===== config.mk =====
export PLATFORM = asap7
export DESIGN_NAME = nn_link_master
export DESIGN_NICKNAME = d
export VERILOG_FILES = /design/src/rtl/nn_link_pkg.sv /design/src/rtl/nn_link_master.sv
export SDC_FILE = /design/constraint.sdc
export NUM_CORES = 1
export LEC_CHECK = 0
export BUFFER_PORTS_ARGS = -buffer_cell BUFx3_ASAP7_75t_R
export CAP_MARGIN = 30
export CORE_ASPECT_RATIO = 0.8
export CORE_MARGIN = 1.5
export CORE_UTILIZATION = 45
export CORNER = TC
export DETAILED_ROUTE_END_ITERATION = 10
export PLACE_DENSITY = 0.7
export REMOVE_ABC_BUFFERS = 1
export SYNTH_ARGS = -nofsm -noshare
export SYNTH_HDL_FRONTEND = slang
export SYNTH_SLANG_ARGS = --single-unit

===== constraint.sdc =====
# times in ps, capacitances in fF
create_clock -name clk -period 705 [get_ports clk]
set_clock_uncertainty 5 [all_clocks]
set_input_delay 105.75 -clock clk [delete_from_list [all_inputs] [get_ports clk]]
set_output_delay 105.75 -clock clk [all_outputs]
set_load 10 [all_outputs]

===== src/rtl/nn_link_pkg.sv =====
// Shared opcode/state types and default port widths for the accelerator link master.
package nn_link_pkg;

  localparam int NN_MM_DEPTH = 16;
  localparam int NN_MM_SIZE  = 16;

  typedef enum logic [1:0] {
    OP_WRITE = 2'd0,
    OP_READ  = 2'd1,
    OP_WAIT  = 2'd2,
    OP_RSVD  = 2'd3
  } nn_link_op_t;

  typedef enum logic [2:0] {
    IDLE,
    WRITE,
    READ,
    RESP,
    WAIT
  } nn_link_state_t;

  function automatic int max_int(input int a, input int b);
    return (a > b) ? a : b;
  endfunction

endpackage


===== src/rtl/nn_link_master.sv =====
// Purpose: command-stream initiator driving the accelerator write/read port.
// Latency: write strobe 1 cycle after accept; read response READ_LATENCY+1 cycles after accept.
// Backpressure: cmd_ready low outside IDLE, writes stall on nn_busy, rsp held until rsp_ready; NN_LINK_TIMEOUT_EN adds a busy watchdog.
module nn_link_master
  import nn_link_pkg::*;
#(
  parameter int MM_DEPTH       = NN_MM_DEPTH,
  parameter int MM_SIZE        = NN_MM_SIZE,
  parameter int READ_LATENCY   = 1,
  parameter int WAIT_WIDTH     = 16,
  parameter int TIMEOUT_CYCLES = 1024
) (
  input  logic                clk,
  input  logic                reset,
  input  logic                cmd_valid,
  output logic                cmd_ready,
  input  logic [1:0]          cmd_op,
  input  logic [MM_DEPTH-1:0] cmd_addr,
  input  logic [MM_SIZE-1:0]  cmd_data,
  output logic                rsp_valid,
  input  logic                rsp_ready,
  output logic [MM_DEPTH-1:0] rsp_addr,
  output logic [MM_SIZE-1:0]  rsp_data,
  output logic                nn_write_enable,
  output logic [MM_DEPTH-1:0] nn_write_addr,
  output logic [MM_SIZE-1:0]  nn_write_data,
  input  logic                nn_busy,
  output logic [MM_DEPTH-1:0] nn_read_addr,
  input  logic [MM_SIZE-1:0]  nn_read_data,
  output logic                idle,
  output logic                error
);

  // One down-counter serves read latency, wait count and busy watchdog.
  localparam int CNT_W = max_int(WAIT_WIDTH,
                                 max_int($clog2(TIMEOUT_CYCLES + 1), $clog2(READ_LATENCY + 1)));
  localparam logic [CNT_W-1:0] CNT_ONE = CNT_W'(1);

  nn_link_op_t    op;
  nn_link_state_t state_q, state_d;
  logic [CNT_W-1:0]    cnt_q, cnt_d;
  logic [MM_DEPTH-1:0] addr_q, rd_addr_q, rsp_addr_q;
  logic [MM_SIZE-1:0]  data_q, rsp_data_q;
  logic                latch_cmd;
  logic                capture;
  logic                timeout;

  assign op = nn_link_op_t'(cmd_op);

  always_comb begin
    state_d         = state_q;
    cnt_d           = cnt_q;
    latch_cmd       = 1'b0;
    capture         = 1'b0;
    timeout         = 1'b0;
    cmd_ready       = 1'b0;
    nn_write_enable = 1'b0;
    case (state_q)
      IDLE: begin
        cmd_ready = 1'b1;
        if (cmd_valid) begin
          latch_cmd = 1'b1;
          case (op)
            OP_WRITE: begin
              state_d = WRITE;
`ifdef NN_LINK_TIMEOUT_EN
              cnt_d   = CNT_W'(TIMEOUT_CYCLES);
`endif
            end
            OP_READ: begin
              state_d = READ;
              cnt_d   = CNT_W'(READ_LATENCY);
            end
            OP_WAIT: begin
              state_d = WAIT;
              cnt_d   = CNT_W'(cmd_data[WAIT_WIDTH-1:0]);
            end
            default: ;
          endcase
        end
      end
      WRITE: begin
        if (!nn_busy) begin
          nn_write_enable = 1'b1;
          state_d         = IDLE;
        end
`ifdef NN_LINK_TIMEOUT_EN
        else if (cnt_q == CNT_ONE) begin
          // Watchdog expired: drop the write without a strobe.
          timeout = 1'b1;
          state_d = IDLE;
        end else begin
          cnt_d = cnt_q - CNT_ONE;
        end
`endif
      end
      READ: begin
        if (cnt_q == '0) begin
          capture = 1'b1;
          state_d = RESP;
        end else begin
          cnt_d = cnt_q - CNT_ONE;
        end
      end
      RESP: begin
        if (rsp_ready) state_d = IDLE;
      end
      WAIT: begin
        // A zero count still costs one cycle, same as a count of one.
        if (cnt_q <= CNT_ONE) state_d = IDLE;
        else                  cnt_d   = cnt_q - CNT_ONE;
      end
      default: state_d = IDLE;
    endcase
  end

  always_ff @(posedge clk or negedge reset) begin
    if (!reset) begin
      state_q    <= IDLE;
      cnt_q      <= '0;
      addr_q     <= '0;
      data_q     <= '0;
      rd_addr_q  <= '0;
      rsp_addr_q <= '0;
      rsp_data_q <= '0;
    end else begin
      state_q <= state_d;
      cnt_q   <= cnt_d;
      if (latch_cmd) begin
        addr_q <= cmd_addr;
        data_q <= cmd_data;
      end
      if (latch_cmd && op == OP_READ) rd_addr_q <= cmd_addr;
      if (capture) begin
        rsp_data_q <= nn_read_data;
        rsp_addr_q <= addr_q;
      end
    end
  end

`ifdef NN_LINK_TIMEOUT_EN
  logic error_q;
  always_ff @(posedge clk or negedge reset) begin
    if (!reset)       error_q <= 1'b0;
    else if (timeout) error_q <= 1'b1;
  end
  assign error = error_q;
`else
  assign error = 1'b0;
`endif

  assign rsp_valid     = (state_q == RESP);
  assign rsp_addr      = rsp_addr_q;
  assign rsp_data      = rsp_data_q;
  assign nn_write_addr = addr_q;
  assign nn_write_data = data_q;
  assign nn_read_addr  = rd_addr_q;
  assign idle          = (state_q == IDLE) && !rsp_valid;

endmodule


After elaboration in Yosys (flattened, before gate mapping). Index checks and enable logic that the tools add are counted.

$add $sub $neg: 1. Magnitude comparators: 1. Equality and inequality tests: 15. Mux-type cells: 19. Reductions and logical operators: 9.

Operators with widths (number): 16-bit two-way mux (3); 16-bit one-hot mux with 3 select lines (1); 16-bit one-hot mux with 2 select lines (1); 16-bit by 1-bit <= comparator with 1-bit output (second input constant) (1); 16-bit zero test (1); 16-bit by 1-bit subtractor with 16-bit output (second input constant) (1); 3-bit two-way mux (5); 3-bit one-hot mux with 5 select lines (1); 2-bit inequality test (second input constant) (6); 3-bit one-hot mux with 3 select lines (1); 1-bit two-way mux (7); 3-bit by 2-bit == test with 1-bit output (second input constant) (2); 6-bit AND reduction (1); 5-bit AND reduction (1); 4-bit by 2-bit inequality test with 1-bit output (second input constant) (1); 3-bit by 1-bit == test with 1-bit output (second input constant) (1); 3-bit == test (second input constant) (1); 3-bit zero test (1); 3-bit by 2-bit inequality test with 1-bit output (second input constant) (1); 3-bit nonzero test (1); 2-bit by 1-bit == test with 1-bit output (second input constant) (1); 2-bit == test (second input constant) (1); 1-bit logical AND (2); 2-bit zero test (1); 2 further kinds (2).

Flip-flop bits (word level): 99. Input bits: 55. Output and inout bits: 85. Logic and storage cells: 52.

Depth between registers and ports, before layout. Gate-level depths: netlist of run 1.

Word-level depth: 4. Depth in mapped cells: 9. Depth with buffers taken out: 5.

Worst setup path after synthesis of run 1. No wires, ideal clock.

Path type: register to output. Start: register state_q[0]. End: output port nn_write_enable. Arrival time: 202.1 ps. Data required time: 594.2 ps. Path slack: 392.2 ps. Cell stages (with the launch flop): 5. Path buffers: 2. Cell sequence: DFFASRHQNx1 > BUFx2 > BUFx2 > INVx1 > AND4x1.

Word-level cells in the longest chain between the ends: 2.

RTL lines: from (decl) (line nn_link_master.sv:40) `nn_link_state_t state_q, state_d;`; from (signal assigned) (line nn_link_master.sv:127) `state_q <= state_d;`; 3-bit by 1-bit == test with 1-bit output (line nn_link_master.sv:58) `case (state_q)`; 1-bit two-way mux (line nn_link_master.sv:58); to (decl) (line nn_link_master.sv:24) `output logic nn_write_enable,`.

Every way passes these cells.

Worst setup path in the final report of run 1.
Start: register cnt_q[0]. End: register cnt_q[6].

Word-level cells in the longest chain between the ends: 3. Elaborated cells between the ends (all ways): 9. Classes of those cells: 1 x add/sub; 1 x order compare; 2 x eq/ne; 3 x mux; 2 x reduce/logical.

RTL lines: from (decl) (line nn_link_master.sv:41) `logic [CNT_W-1:0] cnt_q, cnt_d;`; from (signal assigned) (line nn_link_master.sv:128) `cnt_q <= cnt_d;`; 16-bit by 1-bit subtractor with 16-bit output (tied with other cells) (line nn_link_master.sv:102, nn_link_master.sv:111); 16-bit two-way mux (tied with other cells) (line nn_link_master.sv:110) `if (cnt_q <= CNT_ONE) state_d = IDLE;`; 16-bit one-hot mux with 3 select lines or 5-bit AND reduction (tied branches).

Parallel ways exist; a longest one is shown, timed or not. The select of a mux whose other input is x is not followed. A chain may end at the register's enable or synchronous reset.

==> summary.txt, run 1 <==
row count: 42
worst-margin pin slew: 181 ps
min cycle time layout: 423 ps
R2R cell count: 5
Worst EP arrival: 468 ps
CTS sink count: 99
Post-Syn Area: 74.5 µm²
relative slew slack: 43.4%
asr flop ratio synth: 100%
first-pass iteration count of the detailed router: 3
reg2reg end: cnt_q[6]$_DFFE_PN0P_
Final WS setup: 282 ps
kind of end point of the critical path: flip-flop
sequential cell area: 37.5 µm²
Buf+Inv Stages, Crit Path: 0
IO Pins: 140
Vert. Die Dim: 14.5 µm
worst skew pair latency: 67 ps
worst path required time: 750 ps
final hold violation count: 0
via count: 5376
reg2reg start: cnt_q[0]$_DFFE_PN0P_
Lkg Pwr: 0.0670 µW
Worst-path clk slew: 30 ps
initial core utilization: 45.7%
Yosys top cell by area: DFFASRHQNx1
synthesized area per cell: 0.143 µm²
Synth Instances: 521
TritonCTS clock tree: built
register-to-register setup slack: 282 ps
status: complete, no violations
Tcrit/Tclk final: 60.1%
setup_tns: 0 ps
WS Path Type: flip-flop to flip-flop
Die X-Extent: 17.4 µm
share of cells above drive strength 1: 33.1%
Yosys top cell area share: 50.4%
largest net degree at the start of global routing: 57
DP HPWL: 1210 µm
Avg Vias per Cell: 6.52
CP delay by family, top: simple AND/OR/NAND/NOR gates
most common flop cell mapped by yosys: DFFASRHQNx1
full die area: 252 µm²
max-cap viol count: 0
crit path cell chain: AND4x1 > AND2x2 > NAND3x1 > AND3x1 > AO22x1
clock root buffer master: BUFx4
Synth Register Bits: 99
wire length per cell: 1.96 µm
FILL cells: 870
max-slew violations: 0
unrepaired setup endpoints after global routing: no
top cells by count, synth: DFFASRHQNx1 (99), INVx1 (95), AO21x1 (57)
H-tree depth: 3
CP Depth: 5
post-CTS resize count: 0
slowest CP cell: DFFASRHQNx1
first-pass GRT wire length: 2560 µm
cts bufs inserted: 9
antenna-violating nets left: 0
DRT iter0 DRCs: 126
Netlist cell types: 38
PwrDens: 11000 nW/µm²
Tightest Hold Check Type: input port to async pin
setup violators final: 0
Worst IR Drop VDD: 0.00322 V
slowest stage delay, CP: 92 ps
post-CTS setup buffers: 0
Area growth, synth to finish: 24.0%
nets: 791
multi-input logic area: 29.5 µm²
Clock Path Buffers: 2
fmax: 2360 MHz
Critical Path Source Type: flip-flop
largest cells by area after synthesis: DFFASRHQNx1 (50%), AO21x1 (6.7%), NOR2x1 (6.1%)
most frequent cell after synthesis: DFFASRHQNx1
hold buffers post-CTS: 0
core box area: 163 µm²
register area share after synthesis: 50.4%
Inserted Diodes: 0
synth warn: 1
DRT Wirelength: 1620 µm
Tot GR Track Use: 7.84%
grt ovf: 0
CP max FO: 23
Final Wtd Congestion: 0.552
WHS: 37.0 ps
vias in the first global route: 4800
drc violations: 0
number of port buffers: 138
Place WS: 288 ps
-- worst max path at each step --
stage                     slack (ps)              startpoint                           to
final                            282    cnt_q[0]$_DFFE_PN0P_         cnt_q[6]$_DFFE_PN0P_
after global routing             269    cnt_q[0]$_DFFE_PN0P_         cnt_q[6]$_DFFE_PN0P_
after CTS                        284    cnt_q[0]$_DFFE_PN0P_         cnt_q[6]$_DFFE_PN0P_
after detailed placement         288    cnt_q[0]$_DFFE_PN0P_         cnt_q[6]$_DFFE_PN0P_
after global placement           298    cnt_q[0]$_DFFE_PN0P_         cnt_q[6]$_DFFE_PN0P_
after floorplan                  214  state_q[0]$_DFFE_PN0P_  nn_read_addr[0]$_DFFE_PN0P_
-- final cells by class --
class / count / area share, %
flip-flops and latches: 99 / 40.6
clock inverters: 3 / 0.584
tie cells: 100 / 4.74
clock buffers: 13 / 1.67
repair buffers: 140 / 13.3
multi-input cells: 291 / 32.0
well taps: 84 / 2.65
inverters: 95 / 4.50
-- worst reg2reg max path: cells and delay by family (launching register included) --
kind,cells,stage delay (ps)
AND/OR/NAND/NOR,4,274
AO/OA/AOI/OAI,1,36
flip-flops,1,92
-- per-stage QoR --
stage,power [µW],util [%],cells,area (µm²)
5_1_grt,1050,56.7,825,92.4
6_report,1010,56.7,825,92.4
2_1_floorplan,781,-,585,75.6
4_1_cts,1020,56.7,825,92.4
3_3_place_gp,912,55.4,809,90.3
3_5_place_dp,918,55.4,809,90.3
-- per-layer routing --
metal | track usage, % | wire length [µm]
M2 | 20.5 | 715
M3 | 13.2 | 690
M4 | 3.24 | 161
M5 | 1.87 | 48
M6 | 0 | 0
M7 | 0 | 0
-- state kept, by name, indices dropped and copies added, names as in the netlist --
register and cells:
state_q 3, rsp_addr 16, nn_read_addr 16, rsp_data 16, nn_write_data 16, nn_write_addr 16, cnt_q 16
-- cell usage in the layout (no fill, tap or decap), types with 2 or more instances in the layout --
cell type,n
BUFx8,2
AND3x1,22
AOI22x1,6
XNOR2x2,3
BUFx4,9
AOI21x1,12
OA22x2,4
NAND3x1,4
DFFASRHQNx1,99
OAI22x1,4
AO21x2,16
OA31x2,3
NOR2x1,52
OAI21x1,3
AND5x1,4
AO22x1,2
AND4x2,4
XOR2x2,2
NAND2x1,22
AO32x1,3
AND2x2,24
AO21x1,57
AND3x2,2
OA21x2,19
AND4x1,6
TIEHIx1,99
OR4x1,2
BUFx3,140
OR3x1,3
OA211x2,6
OR4x2,2
INVx1,95
-- power breakdown --
part	internal, µW	total [µW]	switching (µW)
combinational	225	610	384
clock	42.8	99.7	56.9
sequential	238	302	64.0
-- cell families after synthesis --
family / Yosys count / synth area share, %
buf+inv: 129 / 9.85
compound gates: 136 / 19.5
flops: 99 / 50.4
simple gates: 150 / 19.0
other cells: 2 / 0.117
xor+xnor: 5 / 1.08
Power figures use the tool's default switching activity.
==> run 2, diff against run 1 <==
clock period = 390 ps   (was 705 ps; I/O delays follow)
==> summary.txt, run 2 (synthesis results as in run 1) <==
status: complete, but fails checks
failing checks: negative hold slack
Inserted Diodes: 0 (unchanged)
M4 WL: 174 µm (+8.1%)
commonest non-fill, non-tap cell in the layout: BUFx3
Place WS: 55.1 ps (-233 ps)
max-slew violations: 0 (unchanged)
most frequent cells in the layout: BUFx3 (146), DFFASRHQNx1 (99), TIEHIx1 (99)
clock network power share: 8.9% (-1.0 points)
Final WS setup: 37.9 ps (-244 ps)
worst-margin pin slew: 164 ps (-17.6 ps)
full die area: 252 µm² (unchanged)
post-CTS resize count: 0 (unchanged)
M2 WL: 718 µm (+0.42%)
DRT iter0 DRCs: 111 (-12%)
number of port buffers: 138 (unchanged)
crit path cell chain: BUFx3 > INVx1 > AND4x1 > BUFx3
max-cap viol count: 0 (unchanged)
Comb power frac: 62.0% (+1.7 points)
Worst EP arrival: 289 ps (-180 ps)
setup violators final: 0 (unchanged)
H-tree depth: 3 (unchanged)
core box area: 163 µm² (unchanged)
Final Wtd Congestion: 0.560 (+1.4%)
vias in the first global route: 4953 (+3.2%)
wire length per cell: 1.90 µm (-2.8%)
grt ovf: 0 (unchanged)
first-pass GRT wire length: 2590 µm (+1.1%)
Clock Path Buffers: 2 (unchanged)
CTS sink count: 99 (unchanged)
Tcrit/Tclk final: 90.3%
Avg Vias per Cell: 6.37 (-2.3%)
cts bufs inserted: 9 (unchanged)
Critical Path Source Type: flip-flop
worst skew pair latency: 68 ps (about the same)
WL M3: 704 µm (+2.0%)
initial core utilization: 45.7% (unchanged)
P_int: 905 µW (+79%)
first-pass iteration count of the detailed router: 3 (unchanged)
Max Used Layer: M5
slowest stage delay, CP: 96 ps (+4 ps)
PwrDens: 19200 nW/µm² (+75%)
via count: 5516 (+2.6%)
worst path required time: 327 ps (-423 ps)
Lkg Pwr: 0.0711 µW (+6.1%)
share of cells above drive strength 1: 36.6% (+3.5 points)
Vert. Die Dim: 14.5 µm (unchanged)
nets: 832 (+5.2%)
clock root buffer master: BUFx4
unrepaired setup endpoints after global routing: no
Area growth, synth to finish: 28.2%
DRT Wirelength: 1650 µm (+2.0%)
CP most frequent cell: BUFx3
row count: 42 (unchanged)
largest net degree at the start of global routing: 65 (+14%)
sw frac: 50.5% (+0.59 points)
setup_tns: 0 ps (unchanged)
slowest CP cell: DFFASRHQNx1
Worst-path clk slew: 31 ps (about the same)
kind of end point of the critical path: output pin
antenna-violating nets left: 0 (unchanged)
relative slew slack: 48.9% (+5.5 points)
drc violations: 0 (unchanged)
Reg power frac: 29.1% (-0.8 points)
min cycle time layout: 352 ps
Tot GR Track Use: 7.91% (+0.069 points)
Worst IR Drop VDD: 0.00563 V (+75%)
IO Pins: 140 (unchanged)
Tightest Hold Check Type: input port to async pin
CP max FO: 11 (-52%)
Die X-Extent: 17.4 µm (unchanged)
Psw: 925 µW (+83%)
WHS: -3.60 ps (-40.6 ps)
DP HPWL: 1200 µm (-0.73%)
WS Path Type: flip-flop to output pin
TritonCTS clock tree: built
fmax: 2840 MHz
final hold violation count: 3 (+3)
[run 2: power groups by stage]
stage / Sequential [µW] / Clock, µW / Combinational [µW]
after detailed placement: 542 / 0 / 1130
after global placement: 539 / 0 / 1120
final: 532 / 164 / 1130
after CTS: 533 / 167 / 1130
after floorplan: 539 / 0 / 873
after global routing: 541 / 176 / 1180
[run 2: routing by layer]
metal  global-route usage [%]  vias up
M6                          0        0
M1                          -     2090
M2                       20.5     2998
M4                       3.27       66
M7                          0        -
M3                       13.6      362
M5                       1.71        0
[run 2: repair_timing]
item / CTS / global route
setup buffers: 0 / 0
endpoints found under the hold margin: 21 / 26
hold buffers: 13 / 18
[run 2: final timing paths]
check	startpoint	to	slack [ps]	cells after the start
max	state_q[0]$_DFFE_PN0P_	nn_write_enable	38	4
min	reset	rsp_addr[6]$_DFFE_PN0P_	-4	1
max reg2reg	cnt_q[10]$_DFFE_PN0P_	rsp_data[4]$_DFFE_PN0P_	38	6
min reg2reg	cnt_q[14]$_DFFE_PN0P_	cnt_q[14]$_DFFE_PN0P_	51	1
max in group asynchronous	reset	cnt_q[12]$_DFFE_PN0P_	275	2
min in group clk	cmd_data[7]	cnt_q[7]$_DFFE_PN0P_	3	3
[run 2: cell type report]
class                           count  area [µm²]
Clock buffer                       10       0.991
Clock inverter                      6       0.816
Fill cell                         849        67.4
Inverter                           95        4.16
Multi-Input combinational cell    291        29.5
Sequential cell                    99        37.5
Tap cell                           84        2.45
Tie cell                          100        4.37
Timing Repair Buffer              181        15.7
[run 2: metrics by stage]
step                util (%)  power [µW]  instance area, µm²  instances
finish                  58.6        1830                95.5        866
global route            58.6        1890                95.5        866
CTS                     57.8        1830                94.2        848
detailed placement      56.1        1670                91.4        819
global placement        56.1        1660                91.4        819
floorplan                  -        1410                75.6        585
[run 2: critical path: cells and delay by family, from the launching register on]
kind / cells / cell delay, ps
and+or+nand+nor: 1 / 32
buffers and inverters: 3 / 90
DFF: 1 / 96
==> run 3, diff against run 2 <==
clock period = 380 ps   (was 390 ps; I/O delays follow)
==> summary.txt, run 3 (synthesis results as in run 1) <==
status: complete, no violations
GRT busiest layer: M2
DP HPWL: 1250 µm (+3.6%)
slowest CP cell: DFFASRHQNx1
Lkg Pwr: 0.0718 µW (+1.0%)
first-pass GRT wire length: 2670 µm (+3.1%)
Non-Filler Instances: 872 (+0.69%)
PwrDens: 19700 nW/µm² (+2.6%)
relative slew slack: 36.7% (-12 points)
vias in the first global route: 5074 (+2.4%)
Avg Vias per Cell: 6.33 (-0.69%)
WS Path Type: flip-flop to output pin
fmax: 2830 MHz
WL M3: 734 µm (+4.3%)
Final Cell Area: 96.3 µm² (+0.79%)
min cycle time layout: 354 ps
Worst IR Drop VDD: 0.00605 V (+7.6%)
max-slew violations: 0 (unchanged)
M4 Resource Use GR: 3.53% (+0.26 points)
via count: 5516 (unchanged)
Area growth, synth to finish: 29.3%
Worst-path clk slew: 30 ps (about the same)
dpl cells: 823 (+0.49%)
WHS: 7.91 ps (+11.5 ps)
unrepaired setup endpoints after global routing: no
worst skew pair latency: 68 ps (about the same)
core box area: 163 µm² (unchanged)
CP max FO: 12 (+1)
Vert. Die Dim: 14.5 µm (unchanged)
DRT iter0 DRCs: 129 (+16%)
number of port buffers: 138 (unchanged)
most frequent cells in the layout: BUFx3 (150), DFFASRHQNx1 (99), TIEHIx1 (99)
Tightest Hold Check Type: input port to async pin
CP most frequent cell: BUFx3
wire length per cell: 1.92 µm (+1.1%)
Clock Path Buffers: 2 (unchanged)
setup_tns: 0 ps (unchanged)
drc violations: 0 (unchanged)
grt ovf: 0 (unchanged)
placed instance area: 91.8 µm² (+0.38%)
kind of end point of the critical path: output pin
max-cap viol count: 0 (unchanged)
Tot GR Track Use: 8.14% (+0.23 points)
cts bufs inserted: 9 (unchanged)
CP delay by family, top: flip-flops
first-pass iteration count of the detailed router: 4 (+1)
commonest non-fill, non-tap cell in the layout: BUFx3
Die X-Extent: 17.4 µm (unchanged)
DRT Wirelength: 1680 µm (+1.8%)
worst path required time: 318 ps (-9 ps)
Inserted Diodes: 0 (unchanged)
full die area: 252 µm² (unchanged)
M2 WL: 712 µm (-0.84%)
GR Layer Usage M2: 21.0% (+0.44 points)
largest net degree at the start of global routing: 65 (unchanged)
FILL cells: 864 (+1.8%)
TritonCTS clock tree: built
initial core utilization: 45.7% (unchanged)
share of cells above drive strength 1: 37.1% (+0.48 points)
crit path cell chain: BUFx3 > INVx1 > AND4x1 > BUFx3
M4 WL: 187 µm (+7.5%)
Tcrit/Tclk final: 93.0%
Worst EP arrival: 292 ps (+3 ps)
Buf+Inv Stages, Crit Path: 3 (unchanged)
antenna-violating nets left: 0 (unchanged)
final hold violation count: 0 (-3)
Critical Path Source Type: flip-flop
post-CTS setup buffers: 0 (unchanged)
M3 usage: 14.1% (+0.52 points)
clock root buffer master: BUFx4
slowest stage delay, CP: 99 ps (+2 ps)
H-tree depth: 3 (unchanged)
setup violators final: 0 (unchanged)
IO Pins: 140 (unchanged)
Final Wtd Congestion: 0.560 (about the same)
nets: 838 (+0.72%)
CTS sink count: 99 (unchanged)
row count: 42 (unchanged)
worst-margin pin slew: 203 ps (+39.0 ps)
run 3: cell count changes in the layout (fill, tap and decap cells not counted):
cell / previous run / this run
CKINVDCx5p33: 0 / 2
BUFx8: 0 / 1
INVx5: 1 / 0
BUFx3: 146 / 150
INVx4: 2 / 3
BUFx2: 32 / 33
CKINVDCx6p67: 1 / 0
INVx6: 1 / 0
run 3: where the power goes:
| group | internal [µW] | switching [µW] | total [µW] |
|---|---|---|---|
| Combinational | 438 | 737 | 1180 |
| Sequential | 442 | 103 | 545 |
| Clock | 60.6 | 111 | 171 |
| Total | 940 | 952 | 1890 |
run 3: final timing paths:
kind                                         from                      end  slack, ps  cells after the start
max in group asynchronous                   reset    cnt_q[15]$_DFFE_PN0P_        248                      3
max reg2reg                 cnt_q[10]$_DFFE_PN0P_     cnt_q[4]$_DFFE_PN0P_         32                      6
min                                         reset  rsp_addr[6]$_DFFE_PN0P_          8                      2
min reg2reg                 cnt_q[14]$_DFFE_PN0P_    cnt_q[14]$_DFFE_PN0P_         49                      1
max                        state_q[0]$_DFFE_PN0P_          nn_write_enable         26                      4
min in group clk                        cmd_op[1]   state_q[1]$_DFFE_PN0P_          8                      3
run 3: metrics by stage:
| step | setup WS, ps | power, µW | util (%) |
|---|---|---|---|
| global route | 11.3 | 1960 | 59.1 |
| floorplan | -111 | 1450 | - |
| CTS | 25.4 | 1900 | 58.9 |
| global placement | 42.1 | 1710 | 56.4 |
| finish | 26.4 | 1890 | 59.1 |
| detailed placement | 36.2 | 1720 | 56.4 |
run 3: repair_timing:
| action | in CTS | in global routing |
|---|---|---|
| hold endpoints to repair | 46 | 7 |
| hold buffers | 28 | 5 |
| gates resized for setup | 0 | 0 |
run 3: cell type report:
type / instances / area [µm²] / share of cell area [%]
Tap cell: 84 / 2.45 / 2.54
Clock buffer: 10 / 1.09 / 1.14
Timing Repair Buffer: 187 / 16.2 / 16.8
Multi-Input combinational cell: 291 / 29.5 / 30.7
Tie cell: 100 / 4.37 / 4.54
Sequential cell: 99 / 37.5 / 39.0
Clock inverter: 6 / 0.977 / 1.01
Inverter: 95 / 4.16 / 4.32
run 3: per-layer routing:
layer  vias up  part of all wire, %
M7           -                    0
M6           0                    0
M5           2                  2.5
M4          63                   11
M3         353                   44
M2        2996                   42
M1        2102                    -
